## config.mk

```make
export PLATFORM = ihp-sg13g2
export DESIGN_NAME = dff_fault_monitor_flat
export DESIGN_NICKNAME = d
export VERILOG_FILES = /design/src/rtl/dff_fault_monitor_pkg.sv /design/src/rtl/dff_fault_monitor_if.sv /design/src/rtl/dff_fault_monitor_event_fifo.sv /design/src/rtl/dff_fault_monitor.sv /design/src/flat_wrapper.sv
export SDC_FILE = /design/constraint.sdc
export NUM_CORES = 1
export LEC_CHECK = 0
export BUFFER_PORTS_ARGS = -buffer_cell sg13g2_buf_2
export CAP_MARGIN = 20
export CELL_PAD_IN_SITES_DETAIL_PLACEMENT = 1
export CELL_PAD_IN_SITES_GLOBAL_PLACEMENT = 2
export CORE_MARGIN = 25
export CORE_UTILIZATION = 31
export DETAILED_ROUTE_END_ITERATION = 10
export PLACE_DENSITY = 0.57
export SLEW_MARGIN = 25
export SYNTH_ARGS = -nofsm -noshare
export SYNTH_HDL_FRONTEND = slang
export SYNTH_HIERARCHICAL = 1
export SYNTH_SLANG_ARGS = --single-unit
```

## constraint.sdc

```tcl
create_clock -name clk -period 3.8 [get_ports clk]
set_input_delay 0.19 -clock clk [delete_from_list [all_inputs] [get_ports clk]]
set_output_delay 0.19 -clock clk [all_outputs]
set_load 0.005 [all_outputs]
```

## src/rtl/dff_fault_monitor_pkg.sv

```systemverilog
// dff_monitor_pkg
//   Shared types and constants for the flip-flop fault monitor:
//   - state_t : controller states (IDLE, WRITE, SETTLE, MONITOR)
//   - evt_t   : one logged flip event at the default array/timestamp widths
//   - FC_MAX  : saturation value of the 16-bit fault counter
//   - sat_inc : saturating increment for the fault counter
package dff_monitor_pkg;

  localparam int EVT_N    = 8;
  localparam int EVT_TS_N = 32;

  localparam logic [15:0] FC_MAX = 16'hFFFF;

  typedef enum logic [1:0] {
    IDLE,
    WRITE,
    SETTLE,
    MONITOR
  } state_t;

  typedef struct packed {
    logic [EVT_N-1:0]    mask;   // bits that changed
    logic [EVT_N-1:0]    value;  // array value after the change
    logic [EVT_TS_N-1:0] stamp;  // cycles since arming
  } evt_t;

  function automatic logic [15:0] sat_inc(input logic [15:0] v);
    return (v == FC_MAX) ? v : v + 16'd1;
  endfunction

endpackage

```

## src/rtl/dff_fault_monitor_if.sv

```systemverilog
// dff_fault_monitor_if
//   Event stream from the fault monitor to the host/reporting logic.
//   evt_valid  : an event is at the FIFO head
//   evt_ready  : consumer accepts the head event
//   evt_mask   : bits that changed
//   evt_value  : array value after the change
//   evt_time   : cycles since arming
//   master = monitor side, slave = consumer side.
interface dff_fault_monitor_if #(
  parameter int N    = 8,
  parameter int TS_N = 32
) ();

  logic            evt_valid;
  logic            evt_ready;
  logic [N-1:0]    evt_mask;
  logic [N-1:0]    evt_value;
  logic [TS_N-1:0] evt_time;

  modport master (
    output evt_valid,
    output evt_mask,
    output evt_value,
    output evt_time,
    input  evt_ready
  );

  modport slave (
    input  evt_valid,
    input  evt_mask,
    input  evt_value,
    input  evt_time,
    output evt_ready
  );

endinterface

```

## src/rtl/dff_fault_monitor_event_fifo.sv

```systemverilog
// event_fifo
//   Synchronous FIFO holding flip events.
//   clk, reset : clock, asynchronous active-high reset (pointers/count only)
//   push, din  : write request and payload; accepted when not full, or when
//                full and a pop happens in the same cycle
//   pop        : read request; ignored when empty
//   dout       : head entry, stable until popped
//   full/empty : occupancy flags
//   DEPTH must be a power of two so the pointers wrap naturally.
module event_fifo #(
  parameter int DEPTH = 4,
  parameter int W     = 48
) (
  input  logic         clk,
  input  logic         reset,
  input  logic         push,
  input  logic         pop,
  input  logic [W-1:0] din,
  output logic [W-1:0] dout,
  output logic         full,
  output logic         empty
);

  localparam int AW = (DEPTH > 1) ? $clog2(DEPTH) : 1;
  localparam logic [AW:0] FULL_CNT = (AW+1)'(DEPTH);

  logic [W-1:0]  mem [DEPTH];
  logic [AW-1:0] wr_ptr;
  logic [AW-1:0] rd_ptr;
  logic [AW:0]   count;
  logic          do_push;
  logic          do_pop;

  assign full    = (count == FULL_CNT);
  assign empty   = (count == '0);
  assign do_pop  = pop && !empty;
  assign do_push = push && (!full || do_pop);
  assign dout    = mem[rd_ptr];

  // NOTE: sequential state is updated with non-blocking assignments so every
  // flop samples the pre-edge values, independent of statement order.
  always_ff @(posedge clk or posedge reset) begin
    if (reset) begin
      wr_ptr <= '0;
      rd_ptr <= '0;
      count  <= '0;
    end else begin
      if (do_push) wr_ptr <= wr_ptr + AW'(1);
      if (do_pop)  rd_ptr <= rd_ptr + AW'(1);
      case ({do_push, do_pop})
        2'b10:   count <= count + (AW+1)'(1);
        2'b01:   count <= count - (AW+1)'(1);
        default: count <= count;
      endcase
    end
  end

  // NOTE: the storage array has no reset; only pointers/count define which
  // entries are valid, so clearing the data would cost logic for nothing.
  always_ff @(posedge clk) begin
    if (do_push) mem[wr_ptr] <= din;
  end

endmodule

```

## src/rtl/dff_fault_monitor.sv

```systemverilog
// dff_fault_monitor
//   Write-and-watch controller for the laser-target flip-flop array. Loads a
//   pattern through ff_en/ff_d, waits SETTLE_CYCLES for the debounced output
//   to settle, then logs every change of the synchronized array output as a
//   timestamped event into a small FIFO drained through the evt interface.
//
//   clk, reset   : 100 MHz clock, asynchronous active-high reset
//   start, stop  : one-cycle control pulses (stop wins over start)
//   pattern      : value to load into the array
//   ff_en, ff_d  : write port to the array (one-cycle pulse in WRITE)
//   ff_q_db      : debounced array output, asynchronous, 2-flop synchronized
//   busy, armed  : state != IDLE, state == MONITOR
//   overflow     : sticky, an event was dropped on a full FIFO
//   fault_count  : saturating count of detected events, dropped ones included
//   evt          : event stream (valid/ready, mask, value, time)
//
//   Optional: define DFF_MONITOR_AUTO_RESTORE_EN to rewrite the array and
//   re-settle after every event (timestamp keeps running across the
//   re-settle). Without it the block stays in MONITOR and tracks the faulted
//   value so only further changes are logged.
module dff_fault_monitor
  import dff_monitor_pkg::*;
#(
  parameter int N             = EVT_N,
  parameter int SETTLE_CYCLES = 20004,
  parameter int SETTLE_N      = 15,
  parameter int TS_N          = EVT_TS_N,
  parameter int FIFO_DEPTH    = 4
) (
  input  logic                clk,
  input  logic                reset,
  input  logic                start,
  input  logic                stop,
  input  logic [N-1:0]        pattern,
  output logic                ff_en,
  output logic [N-1:0]        ff_d,
  input  logic [N-1:0]        ff_q_db,
  output logic                busy,
  output logic                armed,
  output logic                overflow,
  output logic [15:0]         fault_count,
  dff_fault_monitor_if.master evt
);

  typedef struct packed {
    logic [N-1:0]    mask;
    logic [N-1:0]    value;
    logic [TS_N-1:0] stamp;
  } evt_w_t;

  localparam logic [SETTLE_N-1:0] SETTLE_LAST = SETTLE_N'(SETTLE_CYCLES - 1);

  state_t              state;
  logic [N-1:0]        exp_r;
  logic [N-1:0]        last_q;
  logic [N-1:0]        q_s1;
  logic [N-1:0]        q_s;
  logic [SETTLE_N-1:0] settle_cnt;
  logic [TS_N-1:0]     ts;
  logic                ev_pend;
  evt_w_t              ev_data;
  evt_w_t              head;
  logic                fifo_full;
  logic                fifo_empty;
  logic                fifo_pop;
  logic                fifo_drop;
  logic                changed;
`ifdef DFF_MONITOR_AUTO_RESTORE_EN
  logic                restore_r;  // current settle follows an auto-restore
`endif

  // Two-flop synchronizer: q_s is the only consumer-visible copy of ff_q_db.
  always_ff @(posedge clk or posedge reset) begin
    if (reset) begin
      q_s1 <= '0;
      q_s  <= '0;
    end else begin
      q_s1 <= ff_q_db;
      q_s  <= q_s1;
    end
  end

  assign changed   = (q_s != last_q);
  assign fifo_pop  = evt.evt_valid && evt.evt_ready;
  // A pop in the same cycle frees a slot, so only a full FIFO without pop drops.
  assign fifo_drop = ev_pend && fifo_full && !fifo_pop;

  always_ff @(posedge clk or posedge reset) begin
    if (reset) begin
      state       <= IDLE;
      exp_r       <= '0;
      last_q      <= '0;
      settle_cnt  <= '0;
      ts          <= '0;
      ev_pend     <= 1'b0;
      ev_data     <= '0;
      ff_en       <= 1'b0;
      ff_d        <= '0;
      overflow    <= 1'b0;
      fault_count <= '0;
`ifdef DFF_MONITOR_AUTO_RESTORE_EN
      restore_r   <= 1'b0;
`endif
    end else begin
      ev_pend <= 1'b0;
      ff_en   <= 1'b0;
      ff_d    <= '0;

      if (fifo_drop) overflow <= 1'b1;

      // Compare stage: one event per cycle, multi-bit changes merged.
      if (state == MONITOR) begin
        ts <= ts + TS_N'(1);
        if (changed) begin
          ev_pend       <= 1'b1;
          ev_data.mask  <= q_s ^ last_q;
          ev_data.value <= q_s;
          ev_data.stamp <= ts;
          last_q        <= q_s;
          fault_count   <= sat_inc(fault_count);
        end
      end

      case (state)
        IDLE: begin
          if (start && !stop) begin
            state       <= WRITE;
            exp_r       <= pattern;
            ff_en       <= 1'b1;
            ff_d        <= pattern;
            overflow    <= 1'b0;
            fault_count <= '0;
            ts          <= '0;
`ifdef DFF_MONITOR_AUTO_RESTORE_EN
            restore_r   <= 1'b0;
`endif
          end
        end

        WRITE: begin
          if (stop) begin
            state <= IDLE;
          end else begin
            state      <= SETTLE;
            settle_cnt <= '0;
          end
        end

        SETTLE: begin
          if (stop) begin
            state <= IDLE;
          end else if (settle_cnt == SETTLE_LAST) begin
            state  <= MONITOR;
            last_q <= exp_r;
`ifdef DFF_MONITOR_AUTO_RESTORE_EN
            if (!restore_r) ts <= '0;
            restore_r <= 1'b0;
`else
            ts     <= '0;
`endif
          end else begin
            settle_cnt <= settle_cnt + SETTLE_N'(1);
          end
        end

        MONITOR: begin
          if (stop) begin
            state <= IDLE;
          end else if (start) begin
            state <= WRITE;
            exp_r <= pattern;
            ff_en <= 1'b1;
            ff_d  <= pattern;
`ifdef DFF_MONITOR_AUTO_RESTORE_EN
            restore_r <= 1'b0;
          end else if (changed) begin
            // Rewrite the array with the expected pattern and re-settle.
            state     <= WRITE;
            ff_en     <= 1'b1;
            ff_d      <= exp_r;
            restore_r <= 1'b1;
`endif
          end
        end

        default: state <= IDLE;
      endcase
    end
  end

  event_fifo #(
    .DEPTH (FIFO_DEPTH),
    .W     ($bits(evt_w_t))
  ) u_fifo (
    .clk   (clk),
    .reset (reset),
    .push  (ev_pend),
    .pop   (fifo_pop),
    .din   (ev_data),
    .dout  (head),
    .full  (fifo_full),
    .empty (fifo_empty)
  );

  assign busy          = (state != IDLE);
  assign armed         = (state == MONITOR);
  assign evt.evt_valid = !fifo_empty;
  // Fields read as zero when no event is held, so reset leaves all outputs 0.
  assign evt.evt_mask  = fifo_empty ? '0 : head.mask;
  assign evt.evt_value = fifo_empty ? '0 : head.value;
  assign evt.evt_time  = fifo_empty ? '0 : head.stamp;

endmodule

```

## src/flat_wrapper.sv

```systemverilog
// flat-port wrapper written by rule: the top's interface ports become plain ports
module dff_fault_monitor_flat import dff_monitor_pkg::*;
#(
  parameter int N             = EVT_N,
  parameter int SETTLE_CYCLES = 20004,
  parameter int SETTLE_N      = 15,
  parameter int TS_N          = EVT_TS_N,
  parameter int FIFO_DEPTH    = 4
)
  (clk, reset, start, stop, pattern, ff_en, ff_d, ff_q_db, busy, armed, overflow, fault_count, evt_evt_valid, evt_evt_mask, evt_evt_value, evt_evt_time, evt_evt_ready);
  dff_fault_monitor_if #(.N(N), .TS_N(TS_N)) evt_i ();
  input  logic clk;
  input  logic reset;
  input  logic start;
  input  logic stop;
  input  logic [N-1:0] pattern;
  output logic ff_en;
  output logic [N-1:0] ff_d;
  input  logic [N-1:0] ff_q_db;
  output logic busy;
  output logic armed;
  output logic overflow;
  output logic [15:0] fault_count;
  output wire logic [$bits(evt_i.evt_valid)-1:0] evt_evt_valid;
  output wire logic [$bits(evt_i.evt_mask)-1:0] evt_evt_mask;
  output wire logic [$bits(evt_i.evt_value)-1:0] evt_evt_value;
  output wire logic [$bits(evt_i.evt_time)-1:0] evt_evt_time;
  input wire logic [$bits(evt_i.evt_ready)-1:0] evt_evt_ready;
  assign evt_evt_valid = evt_i.evt_valid;
  assign evt_evt_mask = evt_i.evt_mask;
  assign evt_evt_value = evt_i.evt_value;
  assign evt_evt_time = evt_i.evt_time;
  assign evt_i.evt_ready = evt_evt_ready;
  dff_fault_monitor #(.N(N), .SETTLE_CYCLES(SETTLE_CYCLES), .SETTLE_N(SETTLE_N), .TS_N(TS_N), .FIFO_DEPTH(FIFO_DEPTH)) u_core (.clk(clk), .reset(reset), .start(start), .stop(stop), .pattern(pattern), .ff_en(ff_en), .ff_d(ff_d), .ff_q_db(ff_q_db), .busy(busy), .armed(armed), .overflow(overflow), .fault_count(fault_count), .evt(evt_i));
endmodule
```

=== After elaboration in Yosys (flattened, before gate mapping) ===
Memories as Yosys holds them, arrays and structs flattened.
Index checks and enable logic that the tools add are counted.

* Logic and storage cells: 114
* Bits of input ports: 21
* Output and inout bits: 77
* Latch bits: 0
* Memory bits (read-only): 0
* Bits in writable memories: 192
* Bits in registers: 163
* Memories: 1

{| class="wikitable"
|+ Memories
! name !! words !! width !! rd ports !! clocked after memory_dff !! wr ports !! RTL line !! RTL
|-
| u_core.u_fifo.mem || 4 || 48 || 1 || 0 || 1 || dff_fault_monitor_event_fifo.sv:27 || <nowiki>logic [W-1:0] mem [DEPTH];</nowiki>
|}

* Add/subtract/negate cells: 7
* Divide/modulo/power cells: 0
* Shift operators: 0
* Reductions and logical operators: 21
* $mul: 0
* Order comparisons: 0
* Bitwise gates (word level): 1
* Muxes and demuxes: 49
* Eq/ne operators: 17

{| class="wikitable"
|+ Operators by type and width
! operator !! number
|-
| $mux 32 || 5
|-
| $mux 8 || 13
|-
| $mux 16 || 5
|-
| $pmux 32 s2 || 1
|-
| $mux 15 || 3
|-
| $add 32x1->32 const B || 1
|-
| $pmux 8 s2 || 2
|-
| $pmux 15 s2 || 1
|-
| $add 16x1->16 const B || 1
|-
| $eq 16x16->1 const B || 1
|-
| $add 15x1->15 const B || 1
|-
| $eq 15x15->1 const B || 1
|-
| $mux 2 || 6
|-
| $mux 1 || 10
|-
| $ne 2x2->1 const B || 5
|-
| $ne 8x8->1 || 1
|-
| $pmux 2 s4 || 1
|-
| $reduce_and 4->1 || 2
|-
| $reduce_bool 2->1 || 4
|-
| $xor 8x8->8 || 1
|-
| $eq 2x2->1 const B || 3
|-
| $logic_and 1x1->1 || 6
|-
| $pmux 3 s2 || 1
|-
| $add 2x1->2 const B || 2
|-
| 14 further kinds || 18
|}

=== Longest topological paths before layout ===
Gate-level depths: netlist of the first run.

* Word-level depth: 8
* Depth in mapped cells: 11
* Depth with buffers taken out: 6

=== Hierarchy ===
The synthesis of the first run kept the hierarchy.

{| class="wikitable"
|+ Modules (own cells, without submodules)
! module !! sequential area each (um^2) !! area each (um^2) !! cells an instance !! times used
|-
| event_fifo || 9748.8 || 16131.8 || 517 || 1
|-
| dff_fault_monitor || 7642.3 || 12940.1 || 677 || 1
|}

=== Least setup slack after synthesis of the first run ===
OpenSTA, ideal clock, no wires.

* Kind: register to register
* Start point: register u_core.u_fifo.count[0]
* End point: memory u_core.u_fifo.mem[0][10]
* Clock period less this slack: 1501 ps
* Buffers on the path: 6
* Data arrival time: 1379 ps
* Setup time: 122 ps
* Stages on the path, launching flop included: 12
* Slack: 2299 ps
* Required time: 3678 ps
* Cells stage by stage: dfrbpq_1 > buf_16 > nor3_1 > buf_1 > nor2b_1 > buf_2 > nor3_2 > or4_1 > buf_8 > buf_16 > buf_16 > mux2_1

* Word-level cells in the longest chain between the ends: 8
* Elaborated cells between the ends (all ways): 10
* Classes of those cells: eq/ne (1); mux (2); reduce/logical (7)

{| class="wikitable"
|+ Ends and longest elaborated chain
! item !! RTL line !! RTL
|-
| from (decl) || dff_fault_monitor_event_fifo.sv:30 || <nowiki>logic [AW:0] count;</nowiki>
|-
| from (signal assigned) || dff_fault_monitor_event_fifo.sv:51 || <nowiki>2'b10: count <= count + (AW+1)'(1);</nowiki>
|-
| from (signal assigned) || dff_fault_monitor_event_fifo.sv:52 || <nowiki>2'b01: count <= count - (AW+1)'(1);</nowiki>
|-
| from (signal assigned) || dff_fault_monitor_event_fifo.sv:53 || <nowiki>default: count <= count;</nowiki>
|-
| $logic_not 3->1 || dff_fault_monitor_event_fifo.sv:35 || <nowiki>assign empty = (count == '0);</nowiki>
|-
| net u_core.fifo_empty || dff_fault_monitor.sv:64 || <nowiki>logic fifo_empty;</nowiki>
|-
| $logic_not 1->1 || dff_fault_monitor.sv:207 || <nowiki>assign evt.evt_valid = !fifo_empty;</nowiki>
|-
| $logic_and 1x1->1 || dff_fault_monitor.sv:84 || <nowiki>assign fifo_pop = evt.evt_valid && evt.evt_ready;</nowiki>
|-
| net u_core.fifo_pop || dff_fault_monitor.sv:65 || <nowiki>logic fifo_pop;</nowiki>
|-
| $logic_and 1x1->1 || dff_fault_monitor_event_fifo.sv:36 || <nowiki>assign do_pop = pop && !empty;</nowiki>
|-
| $logic_or 1x1->1 || dff_fault_monitor_event_fifo.sv:37 || <nowiki>assign do_push = push && (!full || do_pop);</nowiki>
|-
| $logic_and 1x1->1 || dff_fault_monitor_event_fifo.sv:37 ||
|-
| $mux 1 || dff_fault_monitor_event_fifo.sv:61 || <nowiki>if (do_push) mem[wr_ptr] <= din;</nowiki>
|-
| $mux 1 (not written as such) || dff_fault_monitor_event_fifo.sv:61 ||
|-
| to (decl) || dff_fault_monitor_event_fifo.sv:27 ||
|}

The timed path passes the listed nets, and every way through them passes these cells.

=== Worst setup path after layout of the first run ===
* Start point: register u_core.u_fifo.count[2]
* End point: memory u_core.u_fifo.mem[0][34]

The elaborated chain is that of the path after synthesis.

==> metrics, run 1 <==
Placed Area=31110 µm²; antenna violations before repair=0; Via Count=9545; Synth cell types=37; RSZ-0062 raised after global routing=no; Skew-Pair Late Insertion Delay=0.28 ns; fmax=439.4 MHz; CTS HTree Levels=3; Synth Warn #=5; CTS tree=built; CP cell instances=nor3_1, nor2b_1, nor3_2, or4_1, buf_1, buf_1, buf_1, mux2_1; Die Area=126900 µm²; maximum VDD drop=2.873 mV; top_reg_cell synth=dfrbpq_1; pwr dens=319.9 nW/µm²; period utilisation layout=59.89%; routability cong.=0.4958; Worst-path clk slew=0.02 ns; routed length per instance=33.52 µm; max-fanout violation count=0; Final ANT Viol Nets=0; Clock Power Share=31.0%; gr ovfl total=0; Worst Clk Skew=0.007006 ns; HP Class=input port to flip-flop; maxcap violations=0; TritonRoute pass-1 iters=6; number of global-route vias before repair=11160; most frequent CP cell=buf_1; post-DR vias/cell=6.068; Max Buffers Root-to-Sink=3; crit path DAT=2.44 ns; postcts setup bufs=0; core area=92460 µm²; register area share after synthesis=59.82%; IO buf count=97; number of buffers created by CTS=54; Finish-stage setup viols=0; total I/O pin count=98; most common cell after layout, fill and taps aside=dfrbpq_1; Routed WL=52720 µm; Mapped Area=29070 µm²; Crit Path Max Fanout=8; nets=1592; leakage power=3.753 µW; relative slew slack=80.04%; DR DRC count=0; row cnt=80; setup TNS=0 ns; Switching Fraction=17.89%; clock sink count=355; tap cells=0; Min Clock Period, post-route=2.276 ns; synthesized area per cell=24.35 µm²; crit path launch type=flip-flop; Die Y-Extent=356.2 µm; sw power=1938 µW; Data required, critical path=3.96 ns; Fillers=6022; Cells after Synth=1194; outcome=complete, no violations; Cell Int Power=8894 µW; Comb power frac=13.5%; flops & latches, synth=355; global-route wire length before repair=81820 µm; Starting Density=31.44%; crit path capture type=flip-flop; First DRT Iteration DRCs=300; Final Hold Fails=0; largest net degree at the start of global routing=9; Setup CP Type=flip-flop to flip-flop; CTS root buf=buf_16; Slew Viols, Final=0; Largest stage delay, worst path=0.40 ns; commonest cells after routing, fill and taps aside=355 x dfrbpq_1, 225 x mux2_1, 192 x tiehi; Final Cell Area=33870 µm²; width of the die=356.2 µm; Flop pwr share=55.5%; Detailed Place HPWL=38750 µm; All-Layer GR Usage=5.517%; share of cells above drive strength 1=10.81%; slowest stage cell on the critical path=nor3_1; n_diodes=0; P&R area growth vs syn=16.51%; Slew @ Worst Pin=0.5004 ns
-- cell type report --
type	count	area, µm²	share of cell area, %
Clock buffer	58	2631	7.767
Inverter	33	179.6	0.5303
Multi-Input combinational cell	722	10480	30.95
Timing Repair Buffer	213	1794	5.298
Sequential cell	355	17390	51.34
Tie cell	192	1393	4.114
-- flip-flops by register name, summed over array words and instances, names as in the netlist, 2 cells and up --
name,count
u_core/q_s,8
u_core/state,2
u_core/q_s1,8
u_core/u_fifo/mem,192
u_core/ff_d,8
u_core/ev_data,48
u_core/u_fifo/wr_ptr,2
u_core/fault_count,16
u_core/ts,32
u_core/settle_cnt,15
u_core/last_q,8
u_core/u_fifo/rd_ptr,2
u_core/exp_r,8
u_core/u_fifo/count,3
-- power groups by stage --
| stage | Clock, µW | Sequential, µW | Combinational [µW] |
|---|---|---|---|
| after floorplan | 0 | 5950 | 1230 |
| after global placement | 0 | 6080 | 1490 |
| after detailed placement | 0 | 6080 | 1490 |
| after CTS | 3430 | 6040 | 1500 |
| after global routing | 3570 | 6080 | 1600 |
| final | 3360 | 6020 | 1460 |
-- per-stage QoR --
| step | hold slack, ns | setup WS [ns] | total power (µW) | std cells | util [%] |
|---|---|---|---|---|---|
| finish | 0.07610 | 1.524 | 10840 | 1573 | 36.63 |
| global route | 0.02804 | 1.211 | 11250 | 1573 | 36.63 |
| CTS | 0.01826 | 1.448 | 10970 | 1573 | 36.63 |
| detailed placement | 0.1848 | 1.450 | 7571 | 1507 | 33.65 |
| global placement | 0.1850 | 1.486 | 7564 | 1507 | 33.65 |
| floorplan | 0.1836 | 0.7459 | 7175 | 1385 | - |
-- worst paths after layout --
kind | start | end | slack (ns) | cells past startpoint
worst max register to register | u_core/u_fifo/count[2]$_DFFE_PP0P_ | u_core/u_fifo/mem[0][34]$_DFFE_PP_ | 1.52 | 8
min in group asynchronous | reset | u_core/u_fifo/count[0]$_DFFE_PP0P_ | 0.34 | 2
max in group asynchronous | reset | u_core/exp_r[1]$_DFFE_PP0P_ | 2.41 | 6
worst min-delay path | pattern[1] | u_core/ff_d[1]$_DFF_PP0_ | 0.08 | 3
worst max-delay path | u_core/u_fifo/count[2]$_DFFE_PP0P_ | u_core/u_fifo/mem[0][34]$_DFFE_PP_ | 1.52 | 8
worst min register to register | u_core/q_s1[0]$_DFF_PP0_ | u_core/q_s[0]$_DFF_PP0_ | 0.19 | 0
-- kinds of logic (layout without fill, tap and decap cells) --
family                    after synthesis  after routing  share of synthesized area (%)
muxes                                 281            281                          20.88
DFF                                   355            355                          59.82
xor gates and xnor gates               57             57                          2.846
other                                   1            192                        0.02496
AOI/OAI and AO/OA                     100            100                          3.345
buffers and inverters                 116            304                          4.094
and+or+nand+nor                       284            284                          8.987
-- critical path, delay by kind of cell (launching register included) --
family                 cells  cell delay, ns
buffers and inverters      3            0.73
muxes                      1            0.21
and+or+nand+nor            4            1.01
DFF                        1            0.23
-- what timing repair did --
action	4_1_cts	5_1_grt
hold buffers	8	0
resized for setup	0	0
endpoints found under the hold margin	8	0
-- metal layers --
| metal | GRT usage [%] | vias up | wire length (µm) |
|---|---|---|---|
| Metal3 | 10.35 | 39 | 27210 |
| Metal4 | 0 | 0 | 281 |
| Metal5 | 0 | - | 0 |
| Metal1 | - | 5130 | - |
| Metal2 | 11.80 | 4376 | 25230 |
-- cells in the mapped netlist, types with 2 or more instances --
master | count | share of area (%)
a21o_1 | 10 | 0.44
a21oi_1 | 39 | 1.2
a221oi_1 | 4 | 0.20
a22oi_1 | 4 | 0.15
and2_1 | 11 | 0.34
and3_1 | 6 | 0.26
and4_1 | 11 | 0.55
buf_1 | 44 | 1.1
buf_16 | 4 | 0.62
buf_2 | 18 | 0.56
buf_4 | 6 | 0.30
buf_8 | 11 | 0.89
dfrbpq_1 | 355 | 60
inv_1 | 33 | 0.62
mux2_1 | 225 | 14
mux2_2 | 8 | 0.55
mux4_1 | 48 | 6.3
nand2_1 | 48 | 1.2
nand2b_1 | 6 | 0.19
nand3_1 | 25 | 0.78
nand3b_1 | 3 | 0.13
nand4_1 | 28 | 1.0
nor2_1 | 63 | 1.6
nor2b_1 | 52 | 1.6
nor3_1 | 8 | 0.25
nor3_2 | 3 | 0.17
nor4_1 | 5 | 0.19
nor4_2 | 2 | 0.15
o21ai_1 | 43 | 1.3
or2_1 | 3 | 0.094
or3_1 | 7 | 0.31
xnor2_1 | 26 | 1.3
xor2_1 | 31 | 1.5
Power figures use the tool's default switching activity.
==> run 2: changes to the inputs <==
==> constraint.sdc (replaced) <==
create_clock -name clk -period 2.3 [get_ports clk]
set_input_delay 0.115 -clock clk [delete_from_list [all_inputs] [get_ports clk]]
set_output_delay 0.115 -clock clk [all_outputs]
set_load 0.005 [all_outputs]
==> metrics, run 2 (synthesized netlist as in run 1, its figures left out) <==
outcome=complete, no violations; CTS HTree Levels=3; Final Hold Fails=0; clock sink count=355; reg2reg start=u_core/settle_cnt[0]$_DFFE_PP0P_; GRT Max-Usage Layer=Metal2; most common cell after layout, fill and taps aside=dfrbpq_1; crit path DAT=2.13 ns; crit path launch type=flip-flop; Hold-fix buffers, CTS=18; Metal4 GRT Util=0%; Skew-Pair Late Insertion Delay=0.28 ns; number of global-route vias before repair=11160; Worst-path clk slew=0.03 ns; n_diodes=0; Worst Clk Skew=0.005943 ns; gr ovfl total=0; setup TNS=0 ns; width of the die=356.2 µm; Slew Viols, Final=0; Data required, critical path=2.45 ns; share of cells above drive strength 1=12.73%; TritonRoute pass-1 iters=4; Routed WL=52930 µm; CTS root buf=buf_16; CTS tree=built; antenna violations before repair=0; Largest stage delay, worst path=0.44 ns; routability cong.=0.4913; core area=92460 µm²; tap cells=0; biggest regs=u_core/u_fifo/mem (192), u_core/ev_data (48), u_core/ts (32); GRT Metal2 Usage=11.53%; power after layout=17930 µW; Max Buffers Root-to-Sink=3; worst r2r path cells=6; Finish-stage setup viols=0; Slew @ Worst Pin=0.5583 ns; max reg flops=192; RSZ-0062 raised after global routing=no; row cnt=80; Die Area=126900 µm²; global-route wire length before repair=80860 µm; period utilisation layout=85.87%; HP Class=input port to async pin; commonest cells after routing, fill and taps aside=355 x dfrbpq_1, 225 x mux2_1, 192 x tiehi; DR DRC count=0; fmax=506.4 MHz; maxcap violations=0; Min Clock Period, post-route=1.975 ns; postcts setup bufs=0; pwr dens=522.6 nW/µm²; leakage power=3.738 µW; most frequent CP cell=nand4_1; maximum VDD drop=5.115 mV; Crit Path Max Fanout=8; post-DR vias/cell=6.021; grt Metal3 use=10.39%; total I/O pin count=98; Starting Density=31.44%; RR Endpoint=u_core/ts[28]$_DFF_PP0_; Die Y-Extent=356.2 µm; First DRT Iteration DRCs=202; slowest stage cell on the critical path=nor4_1; CTS-repair resized insts=0; Largest Register=u_core/u_fifo/mem; crit path capture type=flip-flop; Fillers=5969; CP cell instances=nand4_1, nor4_1, nand4_1, nand2_1, buf_1, a21oi_1; number of buffers created by CTS=54; max-fanout violation count=0; Setup CP Type=flip-flop to flip-flop; Final ANT Viol Nets=0; P&R area growth vs syn=18.01%; All-Layer GR Usage=5.468%; relative slew slack=77.73%; R2R setup slack=0.33 ns; Via Count=9646; routed length per instance=33.04 µm; nets=1621; largest net degree at the start of global routing=9; Detailed Place HPWL=39260 µm; IO buf count=97
run 2: changes by cell type in the layout (fill, tap and decap cells not counted), sizes merged:
cell	previous run	this run
dlygate4sd3	8	18
buf	263	282
run 2: how the worst max path moves through the flow:
stage | slack, ns | startpoint | end
5_1_grt | 0.13 | u_core/settle_cnt[0]$_DFFE_PP0P_ | u_core/ts[11]$_DFF_PP0_
4_1_cts | 0.29 | u_core/settle_cnt[0]$_DFFE_PP0P_ | u_core/ts[28]$_DFF_PP0_
3_3_place_gp | 0.31 | u_core/settle_cnt[0]$_DFFE_PP0P_ | u_core/ts[25]$_DFF_PP0_
3_5_place_dp | 0.30 | u_core/settle_cnt[10]$_DFFE_PP0P_ | u_core/ts[28]$_DFF_PP0_
6_report | 0.33 | u_core/settle_cnt[0]$_DFFE_PP0P_ | u_core/ts[28]$_DFF_PP0_
2_1_floorplan | 0.62 | reset | u_core/ev_data[0]$_DFFE_PP0P_
run 2: critical path: cells and delay by family (launching register included):
kind	cells	cell delay, ns
simple gates	4	1.28
compound gates	1	0.07
buf+inv	1	0.23
flops	1	0.26
run 2: routing by layer:
layer | wire, µm | up-vias | share of wire, %
Metal1 | - | 5182 | -
Metal2 | 25740 | 4450 | 49
Metal3 | 27150 | 14 | 51
Metal4 | 45 | 0 | 0.085
Metal5 | 0 | - | 0
run 2: stage by stage:
stage	instances	worst slack (ns)	hold slack, ns	area [µm²]	utilization, %
2_1_floorplan	1385	0.6228	0.1472	30460	-
3_3_place_gp	1526	0.3067	0.1851	31380	33.94
3_5_place_dp	1526	0.2967	0.1848	31380	33.94
4_1_cts	1602	0.2920	0.1407	34310	37.11
5_1_grt	1602	0.1270	0.1617	34310	37.11
6_report	1602	0.3251	0.1760	34310	37.11
run 2: final cells by class:
type,instances,area [µm²],share of cell area (%)
clock buffer,58,2631,7.668
inverter,33,181.4,0.5288
multi-input combinational,722,10480,30.56
sequential,355,17390,50.69
tie,192,1393,4.062
timing repair buffer,242,2228,6.494
run 2: power by group:
part | switching (µW) | internal [µW]
clock | 1880 | 3660
combinational | 901 | 1550
sequential | 428 | 9500
==> run 3: changes to the inputs <==
--- a/config.mk
+++ b/config.mk
@@ -10,9 +10,9 @@
 export CELL_PAD_IN_SITES_DETAIL_PLACEMENT = 1
 export CELL_PAD_IN_SITES_GLOBAL_PLACEMENT = 2
 export CORE_MARGIN = 25
-export CORE_UTILIZATION = 31
+export CORE_UTILIZATION = 30
 export DETAILED_ROUTE_END_ITERATION = 10
-export PLACE_DENSITY = 0.57
+export PLACE_DENSITY = 0.56
 export SLEW_MARGIN = 25
 export SYNTH_ARGS = -nofsm -noshare
 export SYNTH_HDL_FRONTEND = slang
==> metrics, run 3 (synthesized netlist as in run 1, its figures left out) <==
Multi-input gate area=10480 µm²; max-fanout violation count=0; nets=1614; Skew-Pair Late Insertion Delay=0.28 ns; share of cells above drive strength 1=11.85%; most common cell after layout, fill and taps aside=dfrbpq_1; crit path capture type=flip-flop; relative slew slack=77.88%; Worst-path clk slew=0.02 ns; Setup Slack @ Placement=0.4862 ns; pwr dens=524.5 nW/µm²; outcome=complete, no violations; Die Area=130500 µm²; maxcap violations=0; worst setup margin=0.4844 ns; total I/O pin count=98; fin util=35.93%; commonest cells after routing, fill and taps aside=355 x dfrbpq_1, 225 x mux2_1, 192 x tiehi; Min Clock Period, post-route=1.816 ns; TritonRoute pass-1 iters=4; Fillers=6170; Slew Viols, Final=0; Crit. Startpoint=u_core/settle_cnt[0]$_DFFE_PP0P_; Largest Register=u_core/u_fifo/mem; Die Y-Extent=361.3 µm; RR Endpoint=u_core/ts[6]$_DFF_PP0_; Starting Density=30.57%; routed wl Metal3=26740 µm; non-filler cells, final=1595; Seq. cell area=17390 µm²; antenna violations before repair=0; worst r2r path cells=6; biggest regs=u_core/u_fifo/mem (192), u_core/ev_data (48), u_core/ts (32); global-route wire length before repair=82210 µm; Data required, critical path=2.45 ns; reg2reg start=u_core/settle_cnt[0]$_DFFE_PP0P_; row cnt=81; First DRT Iteration DRCs=355; Metal2 WL=27270 µm; number of global-route vias before repair=11090; placed insts=1519; DR DRC count=0; Max Buffers Root-to-Sink=3; Finish-stage setup viols=0; P&R area growth vs syn=17.53%; post-DR vias/cell=6.047; period utilisation layout=78.94%; Setup CP Type=flip-flop to flip-flop; crit path DAT=1.97 ns; setup TNS=0 ns; Crit Path Max Fanout=8; routability cong.=0.4877; CTS root buf=buf_16; tap cells=0; postcts setup bufs=0; Detailed Place HPWL=39850 µm; CTS-repair resized insts=0; RSZ-0062 raised after global routing=no; IO buf count=97; Final ANT Viol Nets=0; routed length per instance=33.93 µm; R2R setup slack=0.48 ns; width of the die=361.3 µm; Worst Clk Skew=0.003707 ns; Final Hold Fails=0; Routed WL=54120 µm; number of buffers created by CTS=54; max reg flops=192; maximum VDD drop=4.722 mV; largest net degree at the start of global routing=9; Metal4 Wirelength=105 µm; fmax=550.8 MHz; CTS tree=built; gr ovfl total=0; clock sink count=355; Hold-fix buffers, CTS=18; core area=95090 µm²; All-Layer GR Usage=5.375%; Via Count=9645; Slew @ Worst Pin=0.5547 ns; n_diodes=0; leakage power=3.909 µW; crit path launch type=flip-flop; HP Class=input port to async pin; CTS HTree Levels=3
==> run 3: cell count changes in the layout (fill, tap and decap cells not counted) <==
cell | previous run | this run
buf_2 | 125 | 113
buf_1 | 94 | 102
buf_4 | 0 | 2
buf_8 | 5 | 0
==> run 3: cell type report <==
cell class / instances / share of cell area, %
tie cells: 192 / 4.078
inverters: 33 / 0.5310
flip-flops and latches: 355 / 50.90
repair buffers: 235 / 6.112
multi-input cells: 722 / 30.68
clock buffers: 58 / 7.700
==> run 3: metrics by stage <==
| step | power (µW) | instance area [µm²] | hold WS [ns] |
|---|---|---|---|
| 2_1_floorplan | 11840 | 30460 | 0.1472 |
| 3_5_place_dp | 12510 | 31240 | 0.1856 |
| 3_3_place_gp | 12490 | 31240 | 0.1851 |
| 4_1_cts | 18130 | 34170 | 0.1519 |
| 6_report | 17920 | 34170 | 0.1788 |
| 5_1_grt | 18570 | 34170 | 0.1500 |
==> run 3: worst max path at each step <==
stage | end | slack [ns] | cells past startpoint
6_report | u_core/ts[6]$_DFF_PP0_ | 0.48 | 6
3_5_place_dp | u_core/u_fifo/mem[3][31]$_DFFE_PP_ | 0.49 | 6
2_1_floorplan | u_core/ev_data[0]$_DFFE_PP0P_ | 0.62 | 1
5_1_grt | evt_evt_time[15] | 0.25 | 7
3_3_place_gp | u_core/u_fifo/mem[3][37]$_DFFE_PP_ | 0.52 | 6
4_1_cts | evt_evt_time[15] | 0.37 | 7
==> run 3: metal layers <==
| layer | global-route usage (%) | share of wire [%] |
|---|---|---|
| Metal5 | 0 | 0 |
| Metal2 | 11.87 | 50 |
| Metal3 | 9.784 | 49 |
| Metal4 | 0 | 0.19 |
==> run 3: where the power goes <==
group	switching (µW)	internal (µW)
Sequential	433	9500
Combinational	901	1550
Clock	1870	3660
Total	3210	14700
==> run 3: worst max-delay path: stages (launching register included) <==
cell and delay, ns:
dfrbpq_1 0.25, nand4_1 0.12, nor4_1 0.44, nand4_1 0.31, nand2_1 0.26, buf_1 0.22, nor2_1 0.08
